$ cat config.mk
export PLATFORM = ihp-sg13g2
export DESIGN_NAME = fetch_prefetch_unit
export DESIGN_NICKNAME = d
export VERILOG_FILES = /design/src/rtl/mips_pkg.sv /design/src/rtl/instr_queue.sv /design/src/rtl/fetch_prefetch_unit.sv
export SDC_FILE = /design/constraint.sdc
export NUM_CORES = 1
export LEC_CHECK = 0
export CAP_MARGIN = 10
export CORE_ASPECT_RATIO = 1.75
export CORE_UTILIZATION = 45
export CTS_BUF_LIST = sg13g2_buf_16
export DETAILED_ROUTE_END_ITERATION = 10
export DONT_BUFFER_PORTS = 1
export GPL_TIMING_DRIVEN = 0
export PLACE_DENSITY = 0.62
export SYNTH_ARGS = -nofsm -noshare
export SYNTH_HDL_FRONTEND = slang
export SYNTH_SLANG_ARGS = --single-unit
$ cat constraint.sdc
create_clock -name clk -period 2 [get_ports clk]
set_input_delay 0.2 -clock clk [delete_from_list [all_inputs] [get_ports clk]]
set_output_delay 0.2 -clock clk [all_outputs]
set_load 0.01 [all_outputs]
$ cat src/rtl/mips_pkg.sv
// Shared definitions for the MIPS pipeline front end: data widths, fetch
// constants and the instruction-queue entry layout.
package mips_pkg;

    localparam int XLEN = 32;

    localparam logic [XLEN-1:0] INSTR_NOP = 32'h0000_0000;
    localparam logic [XLEN-1:0] PC_INC    = 32'd4;

    typedef struct packed {
        logic [XLEN-1:0] instr;
        logic [XLEN-1:0] pc;
    } fetch_entry_t;

    // Instruction addresses are word aligned; the low two bits carry no meaning.
    function automatic logic [XLEN-1:0] pc_align(input logic [XLEN-1:0] addr);
        return {addr[XLEN-1:2], 2'b00};
    endfunction

endpackage

$ cat src/rtl/instr_queue.sv
// Small synchronous FIFO of fetched {instr, pc} entries with a single-cycle
// flush. Pointers wrap naturally because DEPTH is a power of two.
module instr_queue
    import mips_pkg::*;
#(
    parameter int DEPTH = 4
) (
    input  logic                       clk,
    input  logic                       reset,
    input  logic                       push_i,
    input  logic                       pop_i,
    input  logic                       flush_i,
    input  fetch_entry_t               wdata_i,
    output fetch_entry_t               head_o,
    output logic [$clog2(DEPTH):0]     count_o,
    output logic                       empty_o,
    output logic                       full_o
);

    localparam int AW = $clog2(DEPTH);
    localparam int CW = AW + 1;

    fetch_entry_t       mem_q [DEPTH];
    logic [AW-1:0]      wr_ptr_q, wr_ptr_d;
    logic [AW-1:0]      rd_ptr_q, rd_ptr_d;
    logic [CW-1:0]      count_q,  count_d;
    logic               do_push;
    logic               do_pop;

    assign empty_o = (count_q == '0);
    assign full_o  = (count_q == CW'(DEPTH));
    assign count_o = count_q;
    assign head_o  = mem_q[rd_ptr_q];

    // Flush wins over a same-cycle push or pop so no wrong-path entry survives.
    always_comb begin
        wr_ptr_d = wr_ptr_q;
        rd_ptr_d = rd_ptr_q;
        count_d  = count_q;
        do_push  = 1'b0;
        do_pop   = 1'b0;
        if (flush_i) begin
            wr_ptr_d = '0;
            rd_ptr_d = '0;
            count_d  = '0;
        end else begin
            do_push = push_i;
            do_pop  = pop_i & ~empty_o;
            if (do_push) begin
                wr_ptr_d = wr_ptr_q + AW'(1);
            end
            if (do_pop) begin
                rd_ptr_d = rd_ptr_q + AW'(1);
            end
            count_d = count_q + CW'(do_push) - CW'(do_pop);
        end
    end

    always_ff @(posedge clk or negedge reset) begin
        if (!reset) begin
            wr_ptr_q <= '0;
            rd_ptr_q <= '0;
            count_q  <= '0;
        end else begin
            wr_ptr_q <= wr_ptr_d;
            rd_ptr_q <= rd_ptr_d;
            count_q  <= count_d;
        end
    end

    always_ff @(posedge clk) begin
        if (do_push) begin
            mem_q[wr_ptr_q] <= wdata_i;
        end
    end

endmodule

$ cat src/rtl/fetch_prefetch_unit.sv
// Instruction fetch front end: owns the PC, issues one-cycle-latency reads to
// the instruction RAM and buffers returned words for the issue stage.
module fetch_prefetch_unit
    import mips_pkg::*;
#(
    parameter int          DEPTH    = 4,
    parameter logic [31:0] RESET_PC = 32'h0000_0000
) (
    input  logic                       clk,
    input  logic                       reset,
    input  logic                       redirect_fetch_i,
    input  logic [31:0]                redirect_pc_fetch_i,
    output logic [31:0]                addr_imem_fetch_o,
    output logic                       rd_en_imem_fetch_o,
    input  logic [31:0]                instr_imem_fetch_i,
    output logic                       valid_fetch_o,
    input  logic                       ready_fetch_i,
    output logic [31:0]                instr_fetch_o,
    output logic [31:0]                pc_fetch_o,
    output logic [31:0]                next_pc_fetch_o,
    output logic [$clog2(DEPTH):0]     count_fetch_o
);

    localparam int CW = $clog2(DEPTH) + 1;

    logic [XLEN-1:0]    pc_q, pc_d;
    logic               inflight_q, inflight_d;
    logic [XLEN-1:0]    inflight_pc_q, inflight_pc_d;

    logic [XLEN-1:0]    fetch_addr;
    logic               rd_en;
    logic [CW:0]        credit_used;
    logic               q_push;
    logic               q_pop;
    logic               q_empty;
    logic               q_full;
    logic [CW-1:0]      q_count;
    fetch_entry_t       q_wdata;
    fetch_entry_t       q_head;

    // Outstanding work is queued entries plus the read still in flight; the
    // same-cycle pop is deliberately not credited back.
    assign credit_used = {1'b0, q_count} + (CW+1)'(inflight_q);

    always_comb begin
        fetch_addr    = redirect_fetch_i ? pc_align(redirect_pc_fetch_i) : pc_q;
        rd_en         = reset & (redirect_fetch_i | (credit_used < (CW+1)'(DEPTH)));
        pc_d          = pc_q;
        inflight_d    = 1'b0;
        inflight_pc_d = inflight_pc_q;
        if (rd_en) begin
            pc_d          = fetch_addr + PC_INC;
            inflight_d    = 1'b1;
            inflight_pc_d = fetch_addr;
        end
    end

    // Redirect discards both the returning stale word and any head handshake.
    always_comb begin
        q_push        = inflight_q & ~redirect_fetch_i & ~q_full;
        q_pop         = ~q_empty & ready_fetch_i & ~redirect_fetch_i;
        q_wdata.instr = instr_imem_fetch_i;
        q_wdata.pc    = inflight_pc_q;
    end

    always_ff @(posedge clk or negedge reset) begin
        if (!reset) begin
            pc_q          <= RESET_PC;
            inflight_q    <= 1'b0;
            inflight_pc_q <= '0;
        end else begin
            pc_q          <= pc_d;
            inflight_q    <= inflight_d;
            inflight_pc_q <= inflight_pc_d;
        end
    end

    instr_queue #(
        .DEPTH (DEPTH)
    ) u_instr_queue (
        .clk     (clk),
        .reset   (reset),
        .push_i  (q_push),
        .pop_i   (q_pop),
        .flush_i (redirect_fetch_i),
        .wdata_i (q_wdata),
        .head_o  (q_head),
        .count_o (q_count),
        .empty_o (q_empty),
        .full_o  (q_full)
    );

    always_comb begin
        addr_imem_fetch_o  = fetch_addr;
        rd_en_imem_fetch_o = rd_en;
        valid_fetch_o      = ~q_empty;
        count_fetch_o      = q_count;
        instr_fetch_o      = INSTR_NOP;
        pc_fetch_o         = '0;
        next_pc_fetch_o    = '0;
        if (!q_empty) begin
            instr_fetch_o   = q_head.instr;
            pc_fetch_o      = q_head.pc;
            next_pc_fetch_o = q_head.pc + PC_INC;
        end
    end

endmodule

; ---- Word-level counts from Yosys, hierarchy flattened
; Memories as Yosys holds them, arrays and structs flattened.
; Cells that the tools add are included.
[classes]
add_sub_neg = 7
magnitude_cmp = 1
eq_ne = 1
n_mux = 13
bitwise = 10
reduce_logical = 3
[ops]
columns = operator, n
row1 = $mux 32, 4
row2 = $add 32x3->32 const B, 2
row3 = $mux 2, 4
row4 = $and 1x1->1, 6
row5 = $add 2x1->2 const B, 2
row6 = $add 3x1->4, 1
row7 = $lt 4x3->1 const B, 1
row8 = $mux 1, 4
row9 = $reduce_bool 2->1, 2
row10 = $add 3x1->3, 1
row11 = $eq 3x3->1 const B, 1
row12 = $logic_not 3->1, 1
row13 = $mux 3, 1
row14 = $not 1->1, 3
row15 = $sub 3x1->3, 1
row16 = $or 1x1->1, 1
[totals]
ff_bits = 72
ramBits = 256
input_bits = 68
elab_cells = 42
mem_count = 1
[mem_list]
columns = name, depth, word_bits, read_ports, rd_ports_with_merged_regs, wr, line_no
row1 = u_instr_queue.mem_q, 4, 64, 1, 0, 1, instr_queue.sv:23  ; fetch_entry_t mem_q [DEPTH];

; ---- Logic depth before layout (Yosys ltp)
; Gate-level depths: netlist of run 1.
[depth]
ltp_word = 7
mapped_depth = 11
ltp_nobuf = 7

; ---- Modules after synthesis
; From an unflattened synthesis of run 1, not the netlist that was laid out.
[unflattened]
hier_cells = 1225
area_unflattened_um2 = 29866.5
[by_module_without_submodules]
columns = mod, instances, cells_each, area_per_inst_um2, seq_area_each_um2
row1 = instr_queue, 1, 671, 21740.1, 12884.1
row2 = fetch_prefetch_unit, 1, 554, 8126.4, 3086.3

; ---- Worst setup path before layout of run 1
; Ideal clock, no wire load.
[synth_path]
path_kind = flip-flop to output port
start = register u_instr_queue.rd_ptr_q[0]
end = output port next_pc_fetch_o[18]
t_arrival_ns = 1.443
required_time_ns = 1.800
path_slack_ns = 0.357
stages_incl_launch_ff = 11
n_path_buf = 4
path_cell_list = dfrbpq_1 > buf_16 > buf_16 > buf_16 > mux4_1 > and4_1 > nand4_1 > buf_4 > nand3b_1 > xor2_1 > nor2_1
[synth_via]
elab_chain_len = 3
[synth_rtl]
columns = item, line_no
row1 = from (decl), instr_queue.sv:25  ; logic [AW-1:0] rd_ptr_q, rd_ptr_d;
row2 = from (signal assigned), instr_queue.sv:66  ; rd_ptr_q <= rd_ptr_d;
row3 = $mem_v2 4x64, --
row4 = $add 32x3->32, fetch_prefetch_unit.sv:104  ; next_pc_fetch_o = q_head.pc + PC_INC;
row5 = $mux 32, fetch_prefetch_unit.sv:101  ; if (!q_empty) begin
row6 = to (decl), fetch_prefetch_unit.sv:20  ; output logic [31:0] next_pc_fetch_o,
; Every way passes these cells.

; ---- Final worst setup path of run 1
; Ends and elaborated chain as after synthesis.

==> results of run 1 <==
==> timing repair <==
action	CTS	global route
setup endpoints to repair	205	132
gates resized for setup	147	36
pin swaps	22	17
endpoints found under the hold margin	56	7
setup buffers	45	29
hold buffers	19	4
==> worst max-delay path: stages, from the launching register on <==
cell and delay [ns]:
sg13g2_dfrbpq_2 0.21, sg13g2_buf_16 0.09, sg13g2_buf_16 0.07, sg13g2_buf_16 0.07
sg13g2_buf_16 0.07, sg13g2_buf_8 0.07, sg13g2_mux4_1 0.26, sg13g2_and2_1 0.12
sg13g2_nand4_1 0.14, sg13g2_buf_4 0.13, sg13g2_buf_8 0.08, sg13g2_buf_16 0.07
sg13g2_buf_8 0.07, sg13g2_nand3b_1 0.12, sg13g2_xor2_1 0.13, sg13g2_nor2_2 0.09
==> cell families (layout without fill, tap and decap cells) <==
| kind of cell | Yosys count | in the layout |
|---|---|---|
| XOR/XNOR | 49 | 49 |
| multiplexers | 346 | 346 |
| buffers and inverters | 127 | 347 |
| AND/OR/NAND/NOR | 309 | 309 |
| other | 1 | 256 |
| AO/OA/AOI/OAI | 88 | 88 |
| flip-flops | 326 | 326 |
==> report_power, final <==
group / internal (uW) / switching [uW] / total (uW)
registers: 10700 / 539 / 11300
logic: 2240 / 1960 / 4210
clock network: 4140 / 2020 / 6160
==> layer usage <==
layer,part of all wire,up-vias,global-route usage,routed length (um)
Metal2,0.51,5037,0.241,32900
Metal4,0.036,0,0.00625,2280
Metal1,-,5431,-,-
Metal3,0.45,237,0.158,29000
Metal5,0,-,0,0
==> state kept, by name, summed over array words and instances, names as in the netlist <==
signal	cells
inflight_q	1
pc_q	32
inflight_pc_q	30
u_instr_queue.mem_q	256
u_instr_queue.rd_ptr_q	2
u_instr_queue.count_o	3
u_instr_queue.wr_ptr_q	2
==> final cells by class <==
type / count / area share
Buffer: 92 / 0.0301
Clock buffer: 57 / 0.0723
Clock inverter: 1 / 0.000203
Multi-Input combinational cell: 792 / 0.336
Tie cell: 256 / 0.0519
Timing Repair Buffer: 168 / 0.0587
Sequential cell: 326 / 0.446
Inverter: 29 / 0.00456
==> path summary, 6_finish.rpt <==
| path | slack [ns] | startpoint | to | cells after the start |
|---|---|---|---|---|
| max | -0.28 | u_instr_queue.rd_ptr_q[0]$_DFFE_PN0P_ | next_pc_fetch_o[18] | 15 |
| min | 0.03 | reset | pc_q[25]$_DFFE_PN0P_ | 0 |
| max reg2reg | 0.16 | u_instr_queue.count_o[0]$_DFF_PN0_ | inflight_pc_q[19]$_DFFE_PN0P_ | 11 |
| min reg2reg | 0.28 | u_instr_queue.mem_q[2][30]$_DFFE_PP_ | u_instr_queue.mem_q[2][30]$_DFFE_PP_ | 2 |
| max in group asynchronous | 1.89 | reset | pc_q[8]$_DFFE_PN0P_ | 0 |
| min in group clk | 0.05 | instr_imem_fetch_i[23] | u_instr_queue.mem_q[3][55]$_DFFE_PP_ | 1 |
==> per-stage QoR <==
step	instances	TNS (ns)
floorplan	1501	0
global placement	1501	-4.01
detailed placement	1571	-135.58
CTS	1691	-4.37
global route	1721	-7.19
finish	1721	-4.12
==> cells in the final DEF (no fill, tap or decap), types with 3 or more instances in the layout <==
cell type / n
sg13g2_nor2_1: 31
sg13g2_nor3_1: 6
sg13g2_buf_1: 124
sg13g2_buf_16: 65
sg13g2_xor2_1: 10
sg13g2_dfrbpq_1: 324
sg13g2_dlygate4sd3_1: 23
sg13g2_buf_2: 47
sg13g2_a22oi_1: 4
sg13g2_nand4_1: 8
sg13g2_and3_1: 4
sg13g2_nand3b_1: 9
sg13g2_nand3_1: 27
sg13g2_nor3_2: 5
sg13g2_and4_1: 3
sg13g2_mux4_1: 64
sg13g2_nand2b_1: 11
sg13g2_tiehi: 256
sg13g2_nor2_2: 26
sg13g2_nand2_1: 73
sg13g2_nor2b_2: 4
sg13g2_o21ai_1: 62
sg13g2_a21oi_1: 11
sg13g2_buf_4: 28
sg13g2_buf_8: 30
sg13g2_a21o_1: 9
sg13g2_nor2b_1: 63
sg13g2_nor4_2: 5
sg13g2_xnor2_1: 39
sg13g2_inv_1: 28
sg13g2_nor4_1: 9
sg13g2_mux2_1: 281
sg13g2_or2_1: 5
sg13g2_and2_1: 13
==> insert_results.sql, run 1 <==
INSERT INTO impl_metrics (metric_group, metric, value, unit) VALUES
('synth', 'synthDistinctLibCells', '34', ''),
('finish', 'layout.filler_cells', '3172', ''),
('synth', 'synth_top_area_share', '0.551', ''),
('synth', 'synth.mux.area_fraction', '0.261', ''),
('finish', 'seq_cell_area', '16000', 'um^2'),
('timing', 'final_worst_setup_slack', '-0.276', 'ns'),
('floorplanning', 'fp.dieW', '227', 'um'),
('finish', 'n_antenna_cell', '0', ''),
('timing', 'drv_fanout', '0', ''),
('floorplanning', 'floorplan.initialDensity', '0.455', ''),
('synth', 'synth.yosys.seq_area_share', '0.551', ''),
('drt', 'detail_route.vias_per_cell', '6.22', ''),
('clock_network', 'worstSkewPairLatency', '0.28', 'ns'),
('hold_path', 'hold_class', 'in -> async', ''),
('floorplanning', 'top_level_ports', '201', ''),
('synth', 'netlist_top_cells_count', 'sg13g2_dfrbpq_1, sg13g2_mux2_1, sg13g2_nand2_1', ''),
('finish', 'area_delta_synth_final', '23.4', '%'),
('placement', 'placed_inst_area', '31300', 'um^2'),
('drt', 'final_antenna_net_count', '0', ''),
('placement', 'buffer_ports.inserted', '0', ''),
('grt', 'global_route_wire_length_before_repair', '92300', 'um'),
('drt', 'wirelength', '64100', 'um'),
('clock_network', 'clock_tree_from_tritoncts', 'done', ''),
('grt', 'via_count_of_the_first_global_routing_pass', '11300', ''),
('job', 'max-cap-violations', '0', ''),
('power_and_ir_drop', 'max-vdd-ir-drop', '0.0162', 'V'),
('timing', 'finalHoldViolCount', '0', ''),
('status', 'outcome', 'complete, but fails checks', ''),
('finish', 'finalInstanceArea', '35800', 'um^2'),
('floorplanning', 'placeableCoreArea', '63700', 'um^2'),
('grt', 'grt_use_total', '0.0991', ''),
('placement', 'finalWeightedCongestion', '0.556', ''),
('floorplanning', 'rows', '88', ''),
('timing', 'finalMaxSlewViolations', '0', ''),
('drt', 'dr_total_vias', '10700', ''),
('finish', 'utilization', '0.562', ''),
('synth', 'synthDominantAreaCellType', 'sg13g2_dfrbpq_1', ''),
('timing', 'timing.slew.headroom', '0.841', ''),
('drt', 'drt_drc_violations_left', '0', ''),
('timing', 'period_utilisation_layout', '1.14', ''),
('timing', 'unrepaired_setup_endpoints_after_global_routing', 'true', ''),
('timing', 'timing.clock.skew', '0.00900', 'ns'),
('setup_path', 'end_kind', 'output port', ''),
('synth', 'synth_comb_area_leader', 'multiplexers', ''),
('placement', 'pre_cts_slack', '-1.53', 'ns'),
('clock_network', 'numCtsBuffers', '50', ''),
('drt', 'wl_per_cell', '37.3', 'um'),
('timing', 'fmaxAchievable', '0.439', 'GHz'),
('setup_path', 'critical_path_rt', '1.80', 'ns'),
('synth', 'synthXorXnorAreaFrac', '0.0245', ''),
('finish', 'finalNetCount', '1783', ''),
('setup_path', 'timing.setup.critical_path_class', 'reg -> out', ''),
('grt', 'overflow', '0', ''),
('power_and_ir_drop', 'power.density', '605', 'nW/um^2'),
('drt', 'dr.pass1.iters', '4', ''),
('timing', 'fin_worst_hold_slack', '0.0282', 'ns'),
('grt', 'antenna_found_initial', '0', ''),
('setup_path', 'timing.critical_path.from_type', 'register', ''),
('status', 'violations_in_the_final_reports', 'negative setup slack', ''),
('synth', 'postSynthRegisterBits', '326', ''),
('clock_network', 'clock_tree.root_cell', 'sg13g2_buf_16', ''),
('timing', 'final_count_of_negative_setup_slack_endpoints', '21', ''),
('finish', 'layout-drive-gt1-share', '0.129', ''),
('synth', 'synthesis.instances', '1246', ''),
('floorplanning', 'die_h', '371', 'um'),
('timing', 'post-route-min-period', '2.28', 'ns'),
('synth', 'synth-main-ff-cell', 'sg13g2_dfrbpq_1', ''),
('synth', 'synthMostInstantiatedCell', 'sg13g2_dfrbpq_1', ''),
('placement', 'detailedPlacementHpwl', '49000', 'um'),
('timing', 'tightestPinTransition', '0.398', 'ns'),
('setup_path', 'critical_path.max_fanout', '7', '');
No activity file was read; power rests on OpenSTA's default activity.
==> run 2: changes to the inputs <==
--- a/config.mk
+++ b/config.mk
@@ -14,5 +14,6 @@
 export GPL_TIMING_DRIVEN = 0
-export PLACE_DENSITY = 0.62
+export PLACE_DENSITY = 0.73
 export SYNTH_ARGS = -nofsm -noshare
 export SYNTH_HDL_FRONTEND = slang
+export SYNTH_HIERARCHICAL = 1
 export SYNTH_SLANG_ARGS = --single-unit
==> constraint.sdc (replaced) <==
create_clock -name clk -period 2 [get_ports clk]
set_input_delay 0.1 -clock clk [delete_from_list [all_inputs] [get_ports clk]]
set_output_delay 0.1 -clock clk [all_outputs]
set_load 0.01 [all_outputs]
==> insert_results.sql, run 2 <==
INSERT INTO impl_metrics (metric_group, metric, value, unit) VALUES
('setup_path', 'timing.critical_path.arrival', '2.18', 'ns'),
('synth', 'netlist_top_cells_count', 'sg13g2_dfrbpq_1, sg13g2_mux2_1, sg13g2_nor2b_1', ''),
('finish', 'finalNetCount', '1743', ''),
('timing', 'timing.slew.headroom', '0.867', ''),
('job', 'max-cap-violations', '0', ''),
('clock_network', 'clk_pin_slew_worst_paths', '0.02', 'ns'),
('placement', 'finalWeightedCongestion', '0.532', ''),
('timing', 'finalMaxSlewViolations', '0', ''),
('setup_path', 'worst_path_max_delay_cell', 'sg13g2_dfrbpq_2', ''),
('floorplanning', 'placeableCoreArea', '65400', 'um^2'),
('power_and_ir_drop', 'cellInternalPower', '15600', 'uW'),
('clock_network', 'numCtsBuffers', '50', ''),
('floorplanning', 'tap_cells', '0', ''),
('floorplanning', 'rows', '89', ''),
('drt', 'final_antenna_net_count', '0', ''),
('grt', 'grt_use_total', '0.0946', ''),
('timing', 'tightestPinTransition', '0.333', 'ns'),
('timing', 'timing.clock.skew', '0.00694', 'ns'),
('power_and_ir_drop', 'totalPowerFinal', '18900', 'uW'),
('synth', 'synthesis.area', '29900', 'um^2'),
('synth', 'synthMostInstantiatedCell', 'sg13g2_dfrbpq_1', ''),
('setup_path', 'critical-path-max-stage-delay', '0.21', 'ns'),
('setup_path', 'path_cells', 'buf_2 > buf_4 > mux4_1 > nand4_1 > buf_4 > or3_1 > nor4_2 > buf_2 > nand3_1 > xor2_1 > nor2_2', ''),
('timing', 'unrepaired_setup_endpoints_after_global_routing', 'true', ''),
('grt', 'via_count_of_the_first_global_routing_pass', '11300', ''),
('setup_path', 'end_kind', 'output port', ''),
('clock_network', 'ctsHtreeMaxLevel', '3', ''),
('finish', 'max_flop_register', 'u_instr_queue/mem_q', ''),
('setup_path', 'critical_path_rt', '1.90', 'ns'),
('synth', 'postSynthRegisterBits', '326', ''),
('drt', 'dr_total_vias', '10500', ''),
('clock_network', 'worstSkewPairLatency', '0.28', 'ns'),
('placement', 'detailedPlacementHpwl', '47900', 'um'),
('synth', 'synthDistinctLibCells', '39', ''),
('clock_network', 'clock_sink_count', '326', ''),
('clock_network', 'clock_tree.root_cell', 'sg13g2_buf_16', ''),
('hold_path', 'hold_class', 'in -> async', ''),
('clock_network', 'clock_tree_from_tritoncts', 'done', ''),
('synth', 'avgSynthCellArea', '24.4', 'um^2'),
('grt', 'global_route_wire_length_before_repair', '91400', 'um'),
('timing', 'post-route-min-period', '2.28', 'ns'),
('floorplanning', 'die_h', '376', 'um'),
('finish', 'layout-drive-gt1-share', '0.140', ''),
('synth', 'ys_top_cells_by_area', 'sg13g2_dfrbpq_1, sg13g2_mux2_1, sg13g2_mux4_1', ''),
('synth', 'number_of_warning_messages_in_the_yosys_log', '4', ''),
('power_and_ir_drop', 'comb_power_share', '0.111', ''),
('finish', 'utilization', '0.560', ''),
('finish', 'area_delta_synth_final', '22.6', '%'),
('power_and_ir_drop', 'clkPwrFrac', '0.324', ''),
('finish', 'n_antenna_cell', '0', ''),
('timing', 'period_utilisation_layout', '1.14', ''),
('synth', 'synth.yosys.seq_area_share', '0.535', ''),
('synth', 'synth_top_area_share', '0.535', ''),
('setup_path', 'critical_path.max_fanout', '8', ''),
('placement', 'buffer_ports.inserted', '0', ''),
('setup_path', 'timing.critical_path.from_type', 'register', ''),
('timing', 'fmaxAchievable', '0.439', 'GHz'),
('timing', 'finalHoldViolCount', '25', ''),
('finish', 'largest_register_ffs', '256', ''),
('status', 'outcome', 'complete, but fails checks', ''),
('timing', 'final_worst_setup_slack', '-0.276', 'ns'),
('drt', 'wl_per_cell', '37.2', 'um'),
('power_and_ir_drop', 'sw_frac_of_total', '0.175', ''),
('grt', 'overflow', '0', ''),
('power_and_ir_drop', 'power_frac_seq', '0.564', ''),
('setup_path', 'timing.setup.critical_path_class', 'reg -> out', ''),
('finish', 'layout_common_cells', 'sg13g2_dfrbpq_1, sg13g2_mux2_1, sg13g2_tiehi', ''),
('grt', 'grt_max_degree', '73', ''),
('synth', 'synthesis.instances', '1225', ''),
('finish', 'multiInputGateArea', '12100', 'um^2'),
('finish', 'layout.filler_cells', '3220', ''),
('power_and_ir_drop', 'net_switching_component_of_the_power', '3320', 'uW'),
('timing', 'fin_worst_hold_slack', '-0.0482', 'ns'),
('floorplanning', 'floorplan.initialDensity', '0.457', ''),
('timing', 'final_count_of_negative_setup_slack_endpoints', '18', ''),
('clock_network', 'cts_buffer_depth', '3', ''),
('synth', 'synthDominantAreaCellType', 'sg13g2_dfrbpq_1', ''),
('drt', 'drt_drc_violations_left', '0', ''),
('grt', 'antenna_found_initial', '0', ''),
('drt', 'dr.pass1.iters', '6', ''),
('finish', 'final_common_cell', 'sg13g2_dfrbpq_1', ''),
('power_and_ir_drop', 'max-vdd-ir-drop', '0.00885', 'V'),
('floorplanning', 'dieArea', '86300', 'um^2'),
('finish', 'reg_top3', 'u_instr_queue/mem_q (256), pc_q (32), inflight_pc_q (30)', ''),
('synth', 'synth-main-ff-cell', 'sg13g2_dfrbpq_1', ''),
('floorplanning', 'top_level_ports', '201', ''),
('drt', 'wirelength', '62600', 'um'),
('drt', 'detail_route.vias_per_cell', '6.25', ''),
('floorplanning', 'fp.dieW', '230', 'um'),
('finish', 'seq_cell_area', '16000', 'um^2'),
('power_and_ir_drop', 'static-leakage-power', '2.11', 'uW'),
('drt', 'initialDrtViolationCount', '726', ''),
('status', 'violations_in_the_final_reports', 'negative hold slack, negative setup slack', ''),
('timing', 'drv_fanout', '0', ''),
('power_and_ir_drop', 'power.density', '517', 'nW/um^2');
-- run 2: changes by cell type in the layout (fill, tap and decap cells not counted), sizes merged, moves of 8 or more --
cell         before  now
o21ai            62   34
nand2            75   62
nand4             8   18
xnor2            39   28
dlygate4sd3      23   33
xor2             10   23
buf             294  258
mux2            282  293
nand3b            9    1
-- run 2: final timing paths --
check	start	to	slack [ns]	cells past startpoint
max in group asynchronous	reset	inflight_pc_q[5]$_DFFE_PN0P_	1.96	0
min in group clk	redirect_pc_fetch_i[23]	pc_q[23]$_DFFE_PN0P_	0.08	3
min	reset	inflight_pc_q[27]$_DFFE_PN0P_	-0.05	0
max	u_instr_queue/rd_ptr_q[0]$_DFFE_PN0P_	next_pc_fetch_o[30]	-0.28	11
min reg2reg	pc_q[7]$_DFFE_PN0P_	pc_q[7]$_DFFE_PN0P_	0.28	2
max reg2reg	pc_q[5]$_DFFE_PN0P_	pc_q[30]$_DFFE_PN0P_	0.04	11
-- run 2: kinds of logic after synthesis --
logic type                count (synthesis)  synth area share
muxes                                   357             0.260
buffers and inverters                   114            0.0646
and+or+nand+nor                         301            0.0905
other                                     1          0.000243
AOI/OAI and AO/OA                        75            0.0254
xor gates and xnor gates                 51            0.0248
DFF                                     326             0.535
-- run 2: power groups by stage --
stage,clock network (uW),logic (uW),registers (uW)
4_1_cts,6200,2110,10700
6_report,6140,2110,10700
3_5_place_dp,0,1940,10800
5_1_grt,6420,2300,10800
3_3_place_gp,0,1860,10700
2_1_floorplan,0,1580,10600
-- run 2: what timing repair did --
| action | 4_1_cts | 5_1_grt |
|---|---|---|
| endpoints found under the hold margin | 129 | 0 |
| hold buffers | 33 | 0 |
| setup buffers | 35 | 4 |
| gates resized for setup | 171 | 18 |
| pin swaps | 16 | 7 |
| setup endpoints to repair | 414 | 198 |
-- run 2: cell type report --
class,instances,share of cell area
flip-flops and latches,326,0.436
multi-input cells,784,0.331
clock buffers,57,0.0706
repair buffers,146,0.0574
plain buffers,88,0.0508
tie cells,256,0.0507
inverters,23,0.00352
clock inverters,1,0.000198
-- run 2: critical path: cells and delay by family, from the launching register on --
family / cells / cell delay [ns]
XOR/XNOR: 1 / 0.13
buffers and inverters: 4 / 0.63
flip-flops: 1 / 0.21
multiplexers: 1 / 0.20
AND/OR/NAND/NOR: 5 / 0.72
-- run 2: per-stage QoR --
step | instance area (um^2) | instances | TNS, ns | hold slack [ns] | worst slack [ns]
3_5_place_dp | 32200 | 1552 | -558.67 | 0.231 | -2.22
5_1_grt | 36600 | 1681 | -6.13 | 0.00333 | -0.415
3_3_place_gp | 31700 | 1480 | -46.28 | 0.231 | -0.705
4_1_cts | 36400 | 1675 | -4.73 | 0.0389 | -0.334
6_report | 36600 | 1681 | -2.96 | -0.0482 | -0.276
2_1_floorplan | 31700 | 1480 | 0 | 0.197 | 0.113
-- run 2: metal layers --
layer | global-route usage | routed length, um
Metal5 | 0 | 4
Metal4 | 0.00454 | 2170
Metal3 | 0.141 | 25900
Metal2 | 0.242 | 34600
